`config.mk`:
```
export PLATFORM = ihp-sg13g2
export DESIGN_NAME = regfile
export DESIGN_NICKNAME = d
export VERILOG_FILES = /design/src/rtl/regfile_pkg.sv /design/src/rtl/regfile_dec.sv /design/src/rtl/regfile.sv
export SDC_FILE = /design/constraint.sdc
export NUM_CORES = 1
export LEC_CHECK = 0
export BUFFER_PORTS_ARGS = -buffer_cell sg13g2_buf_1
export CAP_MARGIN = 20
export CORE_UTILIZATION = 40
export CTS_BUF_LIST = sg13g2_buf_8 sg13g2_buf_16
export CTS_CLUSTER_SIZE = 8
export DETAILED_ROUTE_END_ITERATION = 10
export SYNTH_ARGS = -nofsm -noshare
export SYNTH_HDL_FRONTEND = slang
export SYNTH_SLANG_ARGS = --single-unit
```
`constraint.sdc`:
```
create_clock -name clk -period 0.9 [get_ports clk]
set_input_delay 0.045 -clock clk [delete_from_list [all_inputs] [get_ports clk]]
set_output_delay 0.045 -clock clk [all_outputs]
set_load 0.02 [all_outputs]
```
`src/rtl/regfile_pkg.sv`:
```
// Shared sizes and types for the eight-entry register file.
package regfile_pkg;

  localparam int unsigned DATA_W   = 16;
  localparam int unsigned NUM_REGS = 8;
  localparam int unsigned ADDR_W   = 3;

  typedef logic [ADDR_W-1:0] reg_idx_t;
  typedef logic [DATA_W-1:0] word_t;

endpackage : regfile_pkg

```
`src/rtl/regfile_dec.sv`:
```
// One-hot write decoder: turns a register index into per-register load enables.
// The enable input gates the whole vector, so at most one bit is ever set.
module regfile_dec
  import regfile_pkg::*;
(
  input  logic                en_i,
  input  reg_idx_t            addr_i,
  output logic [NUM_REGS-1:0] onehot_o
);

  // Set the addressed bit only when enabled; all other bits stay low.
  always_comb begin
    onehot_o = '0;
    if (en_i) begin
      onehot_o[addr_i] = 1'b1;
    end
  end

endmodule : regfile_dec

```
`src/rtl/regfile.sv`:
```
// Eight-entry, 16-bit register file: one synchronous write port and one
// combinational read port.
// Optional build macro REGFILE_BYPASS_EN: when defined, a write to the index
// being read is forwarded to data_out in the same cycle.
module regfile
  import regfile_pkg::*;
(
  input  logic     clk,
  input  logic     rst_n,
  input  word_t    data_in,
  input  reg_idx_t writenum,
  input  logic     write,
  input  reg_idx_t readnum,
  output word_t    data_out
);

  // Upper-case names are kept so the registers can be probed hierarchically.
  word_t R0, R1, R2, R3, R4, R5, R6, R7;

  logic [NUM_REGS-1:0] load;
  word_t               stored;

  regfile_dec u_dec (
    .en_i     (write),
    .addr_i   (writenum),
    .onehot_o (load)
  );

  // Register storage; reset clears everything and wins over a same-edge write.
  always_ff @(posedge clk) begin
    if (!rst_n) begin
      R0 <= '0;
      R1 <= '0;
      R2 <= '0;
      R3 <= '0;
      R4 <= '0;
      R5 <= '0;
      R6 <= '0;
      R7 <= '0;
    end else begin
      if (load[0]) R0 <= data_in;
      if (load[1]) R1 <= data_in;
      if (load[2]) R2 <= data_in;
      if (load[3]) R3 <= data_in;
      if (load[4]) R4 <= data_in;
      if (load[5]) R5 <= data_in;
      if (load[6]) R6 <= data_in;
      if (load[7]) R7 <= data_in;
    end
  end

  // Combinational read mux; every index 0..7 is legal.
  always_comb begin
    stored = R0;
    case (readnum)
      3'd0: stored = R0;
      3'd1: stored = R1;
      3'd2: stored = R2;
      3'd3: stored = R3;
      3'd4: stored = R4;
      3'd5: stored = R5;
      3'd6: stored = R6;
      3'd7: stored = R7;
    endcase
  end

`ifdef REGFILE_BYPASS_EN
  // Write-through: forward the incoming word when it targets the read index.
  assign data_out = (write && rst_n && (writenum == readnum)) ? data_in : stored;
`else
  assign data_out = stored;
`endif

endmodule : regfile

```
* Yosys cells after proc, flatten, opt, wreduce, memory -nomap -nowiden *
Cells that the tools add are included.

storage, ports and cells
  flip-flop bits (word level) = 128
  input port bits = 25
  output and inout port bits = 16
  word-level logic and storage cells = 23

cells by class
  magnitude comparators = 2
  equal/unequal tests = 7
  muxes and demuxes = 4
  reduce and logical (&&, ||, !) cells = 2

operator list
  operator                                                           count
  case mux 16 bit (8 select lines)                                   1
  equality test 3 bit, second input constant                         4
  two-way mux 8 bit                                                  1
  equality test 3 x 2 -> 1 bit, second input constant                2
  less-than comparator 3 x 4 -> 1 bit, second input constant         1
  demux 1 bit (select 3 bit)                                         1
  equality test 3 x 1 -> 1 bit, second input constant                1
  greater-or-equal comparator 3 x 1 -> 1 bit, second input constant  1
  logical NOT 3 bit                                                  1
  logical AND 1 bit                                                  1
  two-way mux 1 bit                                                  1

* Depth between registers and ports, before layout *
Gate-level depths: netlist of run 1.

  depth in word-level cells = 5
  mapped depth = 7
  mapped depth without buffers = 4

* Hierarchy *
From an unflattened synthesis of run 1, not the netlist that was laid out.

unflattened totals
  cell total of the unflattened synthesis = 565
  area total of the unflattened synthesis = 12295.5 um^2

by module, submodules not included
  module       times used  cells an instance  area each (um^2)
  regfile      1           552                12175.8
  regfile_dec  1           13                 119.8

* Worst setup path after synthesis of run 1 *
Ideal clock, no wire load.

  kind = input to register
  start = input port write
  end = register R6[10]
  arrival = 0.678 ns
  required time = 0.783 ns
  path slack = 0.105 ns
  stages on the path = 6
  buffers on the path = 2
  cells stage by stage = nor2b_2 > and3_1 > buf_8 > buf_16 > mux2_1 > and2_1

on the way
  cells in the longest elaborated chain, start to end = 1

RTL lines
  element               RTL line           source
  from (decl)           regfile.sv:12      input logic write,
  two-way mux 8 bit     regfile_dec.sv:14  if (en_i) begin
  to (signal assigned)  regfile.sv:47      if (load[6]) R6 <= data_in;
  to (decl)             regfile.sv:18      word_t R0, R1, R2, R3, R4, R5, R6, R7;

Every way passes these cells.
A chain may end at the register's enable or synchronous reset.

* Final worst setup path of run 1 *
  start = register R5[10]
  end = output port data_out[10]

on the way
  cells in the longest elaborated chain, start to end = 1

RTL lines
  element                           RTL line       source
  from (decl)                       regfile.sv:18
  from (signal assigned)            regfile.sv:46  if (load[5]) R5 <= data_in;
  case mux 16 bit (8 select lines)  regfile.sv:55  case (readnum)
  to (decl)                         regfile.sv:14  output word_t data_out

Every way passes these cells.

==> results of run 1 <==
[Yosys cell counts]
master	number
mux2_1	147
buf_1	32
nand2_2	1
buf_2	7
nor2_2	1
a22oi_1	22
or2_1	7
nor2b_2	6
tiehi	1
nor2_1	5
nand2b_1	5
nor3_1	5
nand4_1	3
and2_1	130
a21oi_1	8
buf_4	14
a221oi_1	5
buf_16	3
nand3_1	13
dfrbpq_1	128
inv_2	1
buf_8	6
mux4_1	10
or3_1	3
nand2_1	4
and3_1	1
o21ai_1	10
nor2b_1	4
inv_1	4
[routing by layer]
metal   part of all wire, %  wire, um  up-vias  track usage (%)
Metal2                   55     13300     2150            18.78
Metal5                    0         0        -                0
Metal3                   43     10420       82            11.50
Metal1                    -         -     2580                -
Metal4                  1.7       422        0           0.1298
[state kept, by name, indices dropped and copies added (netlist names)]
signal	count
R7	16
R0	16
R4	16
R1	16
R5	16
R2	16
R3	16
R6	16
[per-stage QoR]
stage                     power (W)  setup TNS (ns)  hold WS, ns  util, %  area, um2
after floorplan            0.008556               0       0.2710        -      13260
after global placement     0.008831          -6.011       0.3764    46.29      14100
after CTS                   0.01629          -2.661     0.002344    52.39      15960
after global routing        0.01670          -3.402      0.03481    52.92      16120
after detailed placement   0.008851          -8.299       0.3774    46.29      14100
final                       0.01626          -2.303      0.05043    52.92      16120
[how the worst max path moves through the flow]
stage                from           end  slack, ns
2_1_floorplan       write        R6[10]       0.11
3_3_place_gp   readnum[0]  data_out[11]      -0.12
3_5_place_dp        write         R6[7]      -0.14
4_1_cts            R5[10]  data_out[10]      -0.23
5_1_grt             R6[8]   data_out[8]      -0.29
6_report           R5[10]  data_out[10]      -0.21
[worst max-delay path, cell delays in order (launching register included)]
cell	delay, ns
dfrbpq_2	0.18
mux2_1	0.11
a22oi_1	0.09
a21oi_1	0.08
nand2b_1	0.12
buf_2	0.12
[power breakdown]
| part | switching [W] | internal, W |
|---|---|---|
| Combinational | 0.000464 | 0.000495 |
| Clock | 0.00214 | 0.00526 |
| Sequential | 0.0000373 | 0.00787 |
[area by class of cell]
type	instances	area (um2)	share of cell area (%)
sequential	128	6296	39.05
timing repair buffer	172	2076	12.87
clock buffer	49	1504	9.329
inverter	5	29.03	0.1801
tie	128	929.0	5.762
multi-input combinational	390	5289	32.80
[what timing repair did]
item                                   CTS  global route
pin swaps                               20             7
resized for setup                       33            16
endpoints found under the hold margin    0             1
setup buffers                           22            11
setup endpoints to repair               16            16
hold buffers                             0             1
[cell families after synthesis]
kind of cell / Yosys count / share of synthesized area, %
simple gates: 188 / 14.06
mux: 157 / 24.70
flops: 128 / 50.81
buf+inv: 67 / 6.528
compound gates: 45 / 3.845
other cells: 1 / 0.05881
==> flow_summary.ini, run 1 <==
[outcome]
status = finished with violations
violations = fanout limit, setup timing

[clocking]
htree_levels = 5
numClockSinks = 128
cts-root-buf = buf_8
cts_tree = done
worstSkewPairLatency_ns = 0.36
cts_max_path_buffers = 3
cts_buffers = 49
clkTransAtPathRegs_ns = 0.02

[timing]
setup_viol = 16
fmax_ghz = 0.9047
rsz0062_at_grt = true
slew_headroom_pct = 92.19
period_needed_ns = 1.105
drv_fanout = 1
worst_slew_pin_slew_ns = 0.1959
hold_viol = 0
fin_skew_ns = 0
setup_slack_ns = -0.2053
finalCritPeriodShare_pct = 122.8
report.final.slew_viol_count = 0

[layout]
final_common_cell = mux2_1
fillers = 1652
syn_to_final_growth_pct = 30.64
n_antenna_cell = 0
final_cells = 872
layout-drive-gt1-share_pct = 17.32
final_cell_mix = mux2_1, and2_1, tiehi, dfrbpq_1, buf_1
final_nets = 899

[worst_hold_path]
min_from = data_in[0]
hold_path_class = primary input to flip-flop
hold_end = R3[0]
min_path_cells = 3

[global_route]
grt_overflow = 0
grt_pass1_vias = 5289
grt_use_total_pct = 7.399
antenna_found_initial = 0
grt_pass1_wl_um = 37220
grt_max_degree = 17

[place]
dp_hpwl_um = 17570
place_inst = 789
routabilityCongestion = 0.4724
dp_slack_ns = -0.1401
numPortBuffers = 40

[route]
wl_per_cell_um = 27.69
detail-route-antenna-nets = 0
drc = 0
via_per_inst = 5.518
drt_iter0_markers = 187
via_count = 4812
drt-total-wl_um = 24150
first_pass_iters = 4

[critical_path]
critPathKind = flip-flop to primary output
cp_data_required_time_ns = 0.85
arrival_ns = 1.06
start_kind = flip-flop
timing.rr.end = R4[2]
r2r-start = R4[2]
worst-r2r-cell-count = 4
worstPathMaxFanout = 2
r2r_setup_slack_ns = 0.28
end_kind = primary output

[job]
cap_violations = 0

[synthesis]
yosysWarnings = 1
ys_seq_area_share_pct = 50.81
ys_seq_elements = 128
synth_top_area_cell = dfrbpq_1
ys_top_cells_by_area = dfrbpq_1, mux2_1, and2_1
syn_inst = 586
netlist.area_leader.share_pct = 50.81
syn-cell-area_um2 = 12340
synth.distinct_cells = 29
syn_area_per_cell_um2 = 21.06

[pwr]
p_leak_nw = 1019
peakVddDrop_v = 0.02672
p_per_area_nw_per_um2 = 1009

[floorplanning]
die_y_um = 210.7
n_tap_cell = 0
rows = 46
io_pins = 41
start_util_pct = 40.51
core_um2 = 30460
dieWidth_um = 210.7
die_area_um2 = 44370
No activity file was read; power rests on OpenSTA's default activity.
==> run 2: changes to the inputs <==
Settings changed: ABC_AREA set to 1, CAP_MARGIN 20 to 40.
==> run 2 against run 1 <==
Against the previous run:
- the flow still finishes with violations (fanout limit, setup timing)
- first-iteration DRC count grew 110%
- sequential share of layout area shrank 1.4 points
- highest routed layer is now Metal5
- die area grew 1.4%
- synthesized cell count grew 46%
- setup slack gained 0.14 ns
- sequential cell count is the same
- synthesized area grew 1.7%
- critical path depth grew 5
==> flow_summary.ini, run 2 <==
[route]
first_pass_iters = 4
detail-route-antenna-nets = 0
drc = 0
drt_iter0_markers = 385
dr_wl_metal3_um = 13060
via_count = 6438
wl_metal2_um = 15760
drt-total-wl_um = 30100
wl_per_cell_um = 26.10
via_per_inst = 5.584
wl_metal4_um = 1250

[timing]
period_needed_ns = 0.9656
report.final.slew_viol_count = 0
finalCritPeriodShare_pct = 107.3
rsz0062_at_grt = true
slew_headroom_pct = 88.81
finalSetupTns_ns = -0.6319
fin_skew_ns = 0
worst_slew_pin_slew_ns = 0.2806
setup_viol = 16
hold_viol = 0
setup_slack_ns = -0.06558
fmax_ghz = 1.036
drv_fanout = 1

[critical_path]
worst-r2r-cell-count = 4
worstPathMaxFanout = 6
path_buf_inv = 5
r2r_setup_slack_ns = 0.36
critPathKind = primary input to primary output
arrival_ns = 0.92
worstPathCellList = buf_1, buf_2, nor3_2, buf_8, buf_4, nand2_1, nand2_1, nor2_2, nand2_2, buf_8
start_kind = primary input
end_kind = primary output
timing.rr.end = R5[7]
slowest_delay_ns = 0.13
startpoint = readnum[2]
cp_num_cells = 10
crit_family = buffers and inverters
r2r-start = R5[7]
slowest_stage = buf_2
cp_data_required_time_ns = 0.85

[global_route]
grt_pass1_vias = 6490
grt_use_total_pct = 9.056
grt_overflow = 0
antenna_found_initial = 0
grt_max_degree = 17
grt_pass1_wl_um = 45570

[pwr]
peakVddDrop_v = 0.02902
p_leak_nw = 988.8
p_per_area_nw_per_um2 = 977.0

[floorplanning]
start_util_pct = 40.85
rows = 46
n_tap_cell = 0
core_um2 = 30710
die_y_um = 212.1
io_pins = 41
dieWidth_um = 212.1
die_area_um2 = 44990

[worst_hold_path]
hold_path_class = primary input to flip-flop
hold_end = R1[2]
min_from = rst_n
min_path_cells = 4

[outcome]
violations = fanout limit, setup timing
status = finished with violations

[clocking]
cts_buffers = 49
clkTransAtPathRegs_ns = 0.02
htree_levels = 5
cts_tree = done
worstSkewPairLatency_ns = 0.37
cts_max_path_buffers = 3
numClockSinks = 128
cts-root-buf = buf_8

[place]
dp_slack_ns = -0.2347
routabilityCongestion = 0.4509
dp_hpwl_um = 22150
place_inst = 1067
place_area_um2 = 14350
numPortBuffers = 40

[synthesis]
synth_ff_type = dfrbpq_1
synth.area.mux_share_pct = 0
syn_area_per_cell_um2 = 14.66
ys_seq_elements = 128
ys_top_cells_by_area = dfrbpq_1, nor2_1, nand2_1
syn_inst = 856
synth.distinct_cells = 19
synth-simple-area-share_pct = 32.94
yosysWarnings = 1
synth.most_common_cell = nor2_1
syn-cell-area_um2 = 12550
netlist.area_leader.share_pct = 49.98
synth_comb_area_leader = simple AND/OR/NAND/NOR gates
synth_commonest_cells = nor2_1, nand2_1, dfrbpq_1
synth_top_area_cell = dfrbpq_1
synth_xor_area_share_pct = 0
ys_seq_area_share_pct = 49.98
synth_compound_area_share_pct = 6.941

[layout]
syn_to_final_growth_pct = 34.37
final_cell_area_um2 = 16860
regArea_um2 = 6352
layout-drive-gt1-share_pct = 28.45
post-route-util_pct = 54.89
final_cells = 1153
final_common_cell = nor2_1
multi_input_area_um2 = 5309
n_antenna_cell = 0
fillers = 1725
final_nets = 1180
final_cell_mix = nor2_1, tiehi, nand2_1, dfrbpq_1, buf_1

[job]
cap_violations = 0
==> run 2: changes by cell type in the layout (fill, tap and decap cells not counted), sizes merged, moves of 12 or more <==
cell	previous run	this run
a21oi	8	48
a22oi	22	0
and2	130	0
dlygate4sd3	1	13
inv	5	61
mux2	147	0
nand2	5	150
nand3	13	67
nor2	6	202
nor3	5	83
o21ai	10	48
==> run 2: cells by family (layout without fill, tap and decap cells) <==
| kind of cell | after synthesis | count (layout) |
|---|---|---|
| and+or+nand+nor | 502 | 502 |
| buffers and inverters | 129 | 299 |
| DFF | 128 | 128 |
| AOI/OAI and AO/OA | 96 | 96 |
| other | 1 | 128 |
==> run 2: worst max-delay path by stage <==
stage	to	slack (ns)
2_1_floorplan	R6[10]	0.18
3_3_place_gp	data_out[14]	-0.24
3_5_place_dp	data_out[14]	-0.23
4_1_cts	data_out[11]	-0.12
5_1_grt	data_out[14]	-0.15
6_report	data_out[14]	-0.07
==> run 2: per-layer routing <==
metal	vias up	part of all wire [%]	global-route usage (%)
Metal5	-	0.060	0
Metal4	2	4.2	0.6099
Metal3	167	43	14.04
Metal2	2961	52	22.54
Metal1	3308	-	-
==> run 2: power breakdown <==
group	internal, W	total [W]	switching (W)
sequential	0.00798	0.00805	0.0000718
combinational	0.000395	0.000994	0.000598
clock	0.00526	0.00743	0.00217
==> run 2: cell type report <==
type | instances | area share, %
inverters | 61 | 2.163
clock buffers | 49 | 8.922
multi-input cells | 598 | 31.49
repair buffers | 189 | 14.24
flip-flops and latches | 128 | 37.68
tie cells | 128 | 5.510
==> run 2: worst reg2reg max path: stages (launching register included) <==
cell      delay (ns)
dfrbpq_1        0.18
buf_1           0.07
buf_1           0.06
nor2_1          0.04
nor3_1          0.07
==> run 2: through the flow <==
stage	total power (W)	hold WS, ns
floorplan	0.008600	0.2163
global placement	0.008919	0.2754
detailed placement	0.008934	0.2785
CTS	0.01644	0.0007844
global route	0.01689	0.003520
finish	0.01647	0.005833
==> run 2: what timing repair did <==
| action | 4_1_cts | 5_1_grt |
|---|---|---|
| setup buffers | 18 | 6 |
| hold buffers | 13 | 0 |
| gates resized for setup | 106 | 57 |
| hold endpoints to repair | 61 | 0 |
| setup endpoints to repair | 16 | 16 |
| pin swaps | 70 | 37 |
==> run 3: changes to the inputs <==
Settings changed: PLACE_DENSITY set to 0.7, SKIP_CTS_REPAIR_TIMING set to 1.
==> run 3 against run 2 <==
Against the previous run:
- global-route usage decreased by 0.48 points
- largest power group unchanged
- sequential cell count unchanged
- the flow still finishes with violations (fanout limit, setup timing)
- cell count decreased by 0.52%
- clock power about the same
- register-to-register slack got worse by 0.30 ns
- critical path type is now flip-flop to primary output
- core utilization decreased by 0.21 points
==> flow_summary.ini, run 3 (synthesis results as in run 2) <==
[global_route]
grt_pass1_wl_um = 43210
grt_pass1_vias = 6247
grt_overflow = 0
grt_max_degree = 17
grt_use_total_pct = 8.572
antenna_found_initial = 0

[timing]
finalCritPeriodShare_pct = 109.7
slew_headroom_pct = 90.22
hold_viol = 0
setup_slack_ns = -0.08746
setup_viol = 16
report.final.slew_viol_count = 0
worst_slew_pin_slew_ns = 0.2452
drv_fanout = 1
period_needed_ns = 0.9875
hold_ws_ns = 0.002720
fin_skew_ns = 0
rsz0062_at_grt = true
fmax_ghz = 1.013

[pwr]
p_leak_nw = 995.6
p_comb_share_pct = 5.9
peakVddDrop_v = 0.03749
p_per_area_nw_per_um2 = 981.7
power_frac_clock_pct = 45.3
p_seq_share_pct = 48.9
p_sw_share_pct = 17.34
p_int_w = 0.01363
switchingPower_w = 0.002858

[floorplanning]
die_y_um = 212.1
core_um2 = 30710
rows = 46
die_area_um2 = 44990
io_pins = 41
start_util_pct = 40.85
dieWidth_um = 212.1
n_tap_cell = 0

[outcome]
violations = fanout limit, setup timing
status = finished with violations

[route]
wl_metal2_um = 15950
drc = 0
wl_metal4_um = 844
drt-total-wl_um = 28980
dr_wl_metal3_um = 12160
top_layer_used = Metal5
first_pass_iters = 5
via_count = 6459
wl_per_cell_um = 25.26
via_per_inst = 5.631
detail-route-antenna-nets = 0
drt_iter0_markers = 382

[place]
dp_hpwl_um = 20900
numPortBuffers = 40
routabilityCongestion = 0.4610
place_area_um2 = 14210
dp_slack_ns = -0.07420

[clocking]
cts-root-buf = buf_8
clkTransAtPathRegs_ns = 0.03
cts_tree = done
worstSkewPairLatency_ns = 0.37
cts_buffers = 49
cts_max_path_buffers = 3
htree_levels = 5
numClockSinks = 128

[layout]
final_nets = 1174
multi_input_area_um2 = 5331
final_cell_area_um2 = 16800
fillers = 1696
final_cell_mix = nor2_1, tiehi, nand2_1, buf_1, nor3_1
syn_to_final_growth_pct = 33.87
post-route-util_pct = 54.68
final_common_cell = nor2_1
n_antenna_cell = 0
layout-drive-gt1-share_pct = 29.82
regArea_um2 = 6383

[critical_path]
start_kind = flip-flop
worstPathMaxFanout = 2
critPathKind = flip-flop to primary output
cp_data_required_time_ns = 0.85
r2r-start = R7[3]
timing.rr.end = R7[3]
end_kind = primary output
worst-r2r-cell-count = 3
r2r_setup_slack_ns = 0.06
arrival_ns = 0.94

[worst_hold_path]
hold_path_class = primary input to flip-flop
hold_end = R2[2]
min_path_cells = 3
min_from = rst_n

[job]
cap_violations = 0
run 3: changes by cell type in the layout (fill, tap and decap cells not counted), sizes merged:
cell,delta
dlygate4sd3,+2
buf,-8
run 3: layout make-up:
cell class,count,area share (%)
clock buffers,49,8.955
inverters,61,2.161
multi-input cells,598,31.74
flip-flops and latches,128,38.00
tie cells,128,5.531
repair buffers,183,13.61
run 3: per-stage QoR:
stage	TNS [ns]	instances	power (W)
2_1_floorplan	0	983	0.008600
5_1_grt	-1.994	1147	0.01692
6_report	-0.7933	1147	0.01649
3_5_place_dp	-0.8545	1062	0.008892
3_3_place_gp	-0.7160	1062	0.008877
4_1_cts	-2.039	1111	0.01632
run 3: worst max-delay path by stage:
stage,startpoint,to,slack (ns),cells past startpoint
after floorplan,writenum[2],R6[10],0.18,6
after global placement,readnum[2],data_out[14],-0.08,9
after detailed placement,readnum[2],data_out[14],-0.07,9
after CTS,R0[11],data_out[11],-0.18,5
after global routing,R5[14],data_out[14],-0.16,5
final,R6[11],data_out[11],-0.09,5
run 3: critical path, cell delays in order (launching register included):
cell and delay, ns:
dfrbpq_2 0.18, nand3_1 0.05, nand2_2 0.07, nor2_2 0.08
nand2_2 0.09, buf_8 0.10
run 3: power groups by stage:
stage | Clock, W | Combinational (W) | Sequential [W]
after floorplan | 0 | 0.000546 | 0.00805
after global placement | 0 | 0.000796 | 0.00808
after detailed placement | 0 | 0.000809 | 0.00808
after CTS | 0.00748 | 0.000815 | 0.00803
after global routing | 0.00780 | 0.00106 | 0.00807
final | 0.00746 | 0.000965 | 0.00806
run 3: layer usage:
layer,GRT usage [%],up-vias
Metal5,0,-
Metal4,0.01967,2
Metal3,13.30,163
Metal2,21.87,2992
Metal1,-,3302
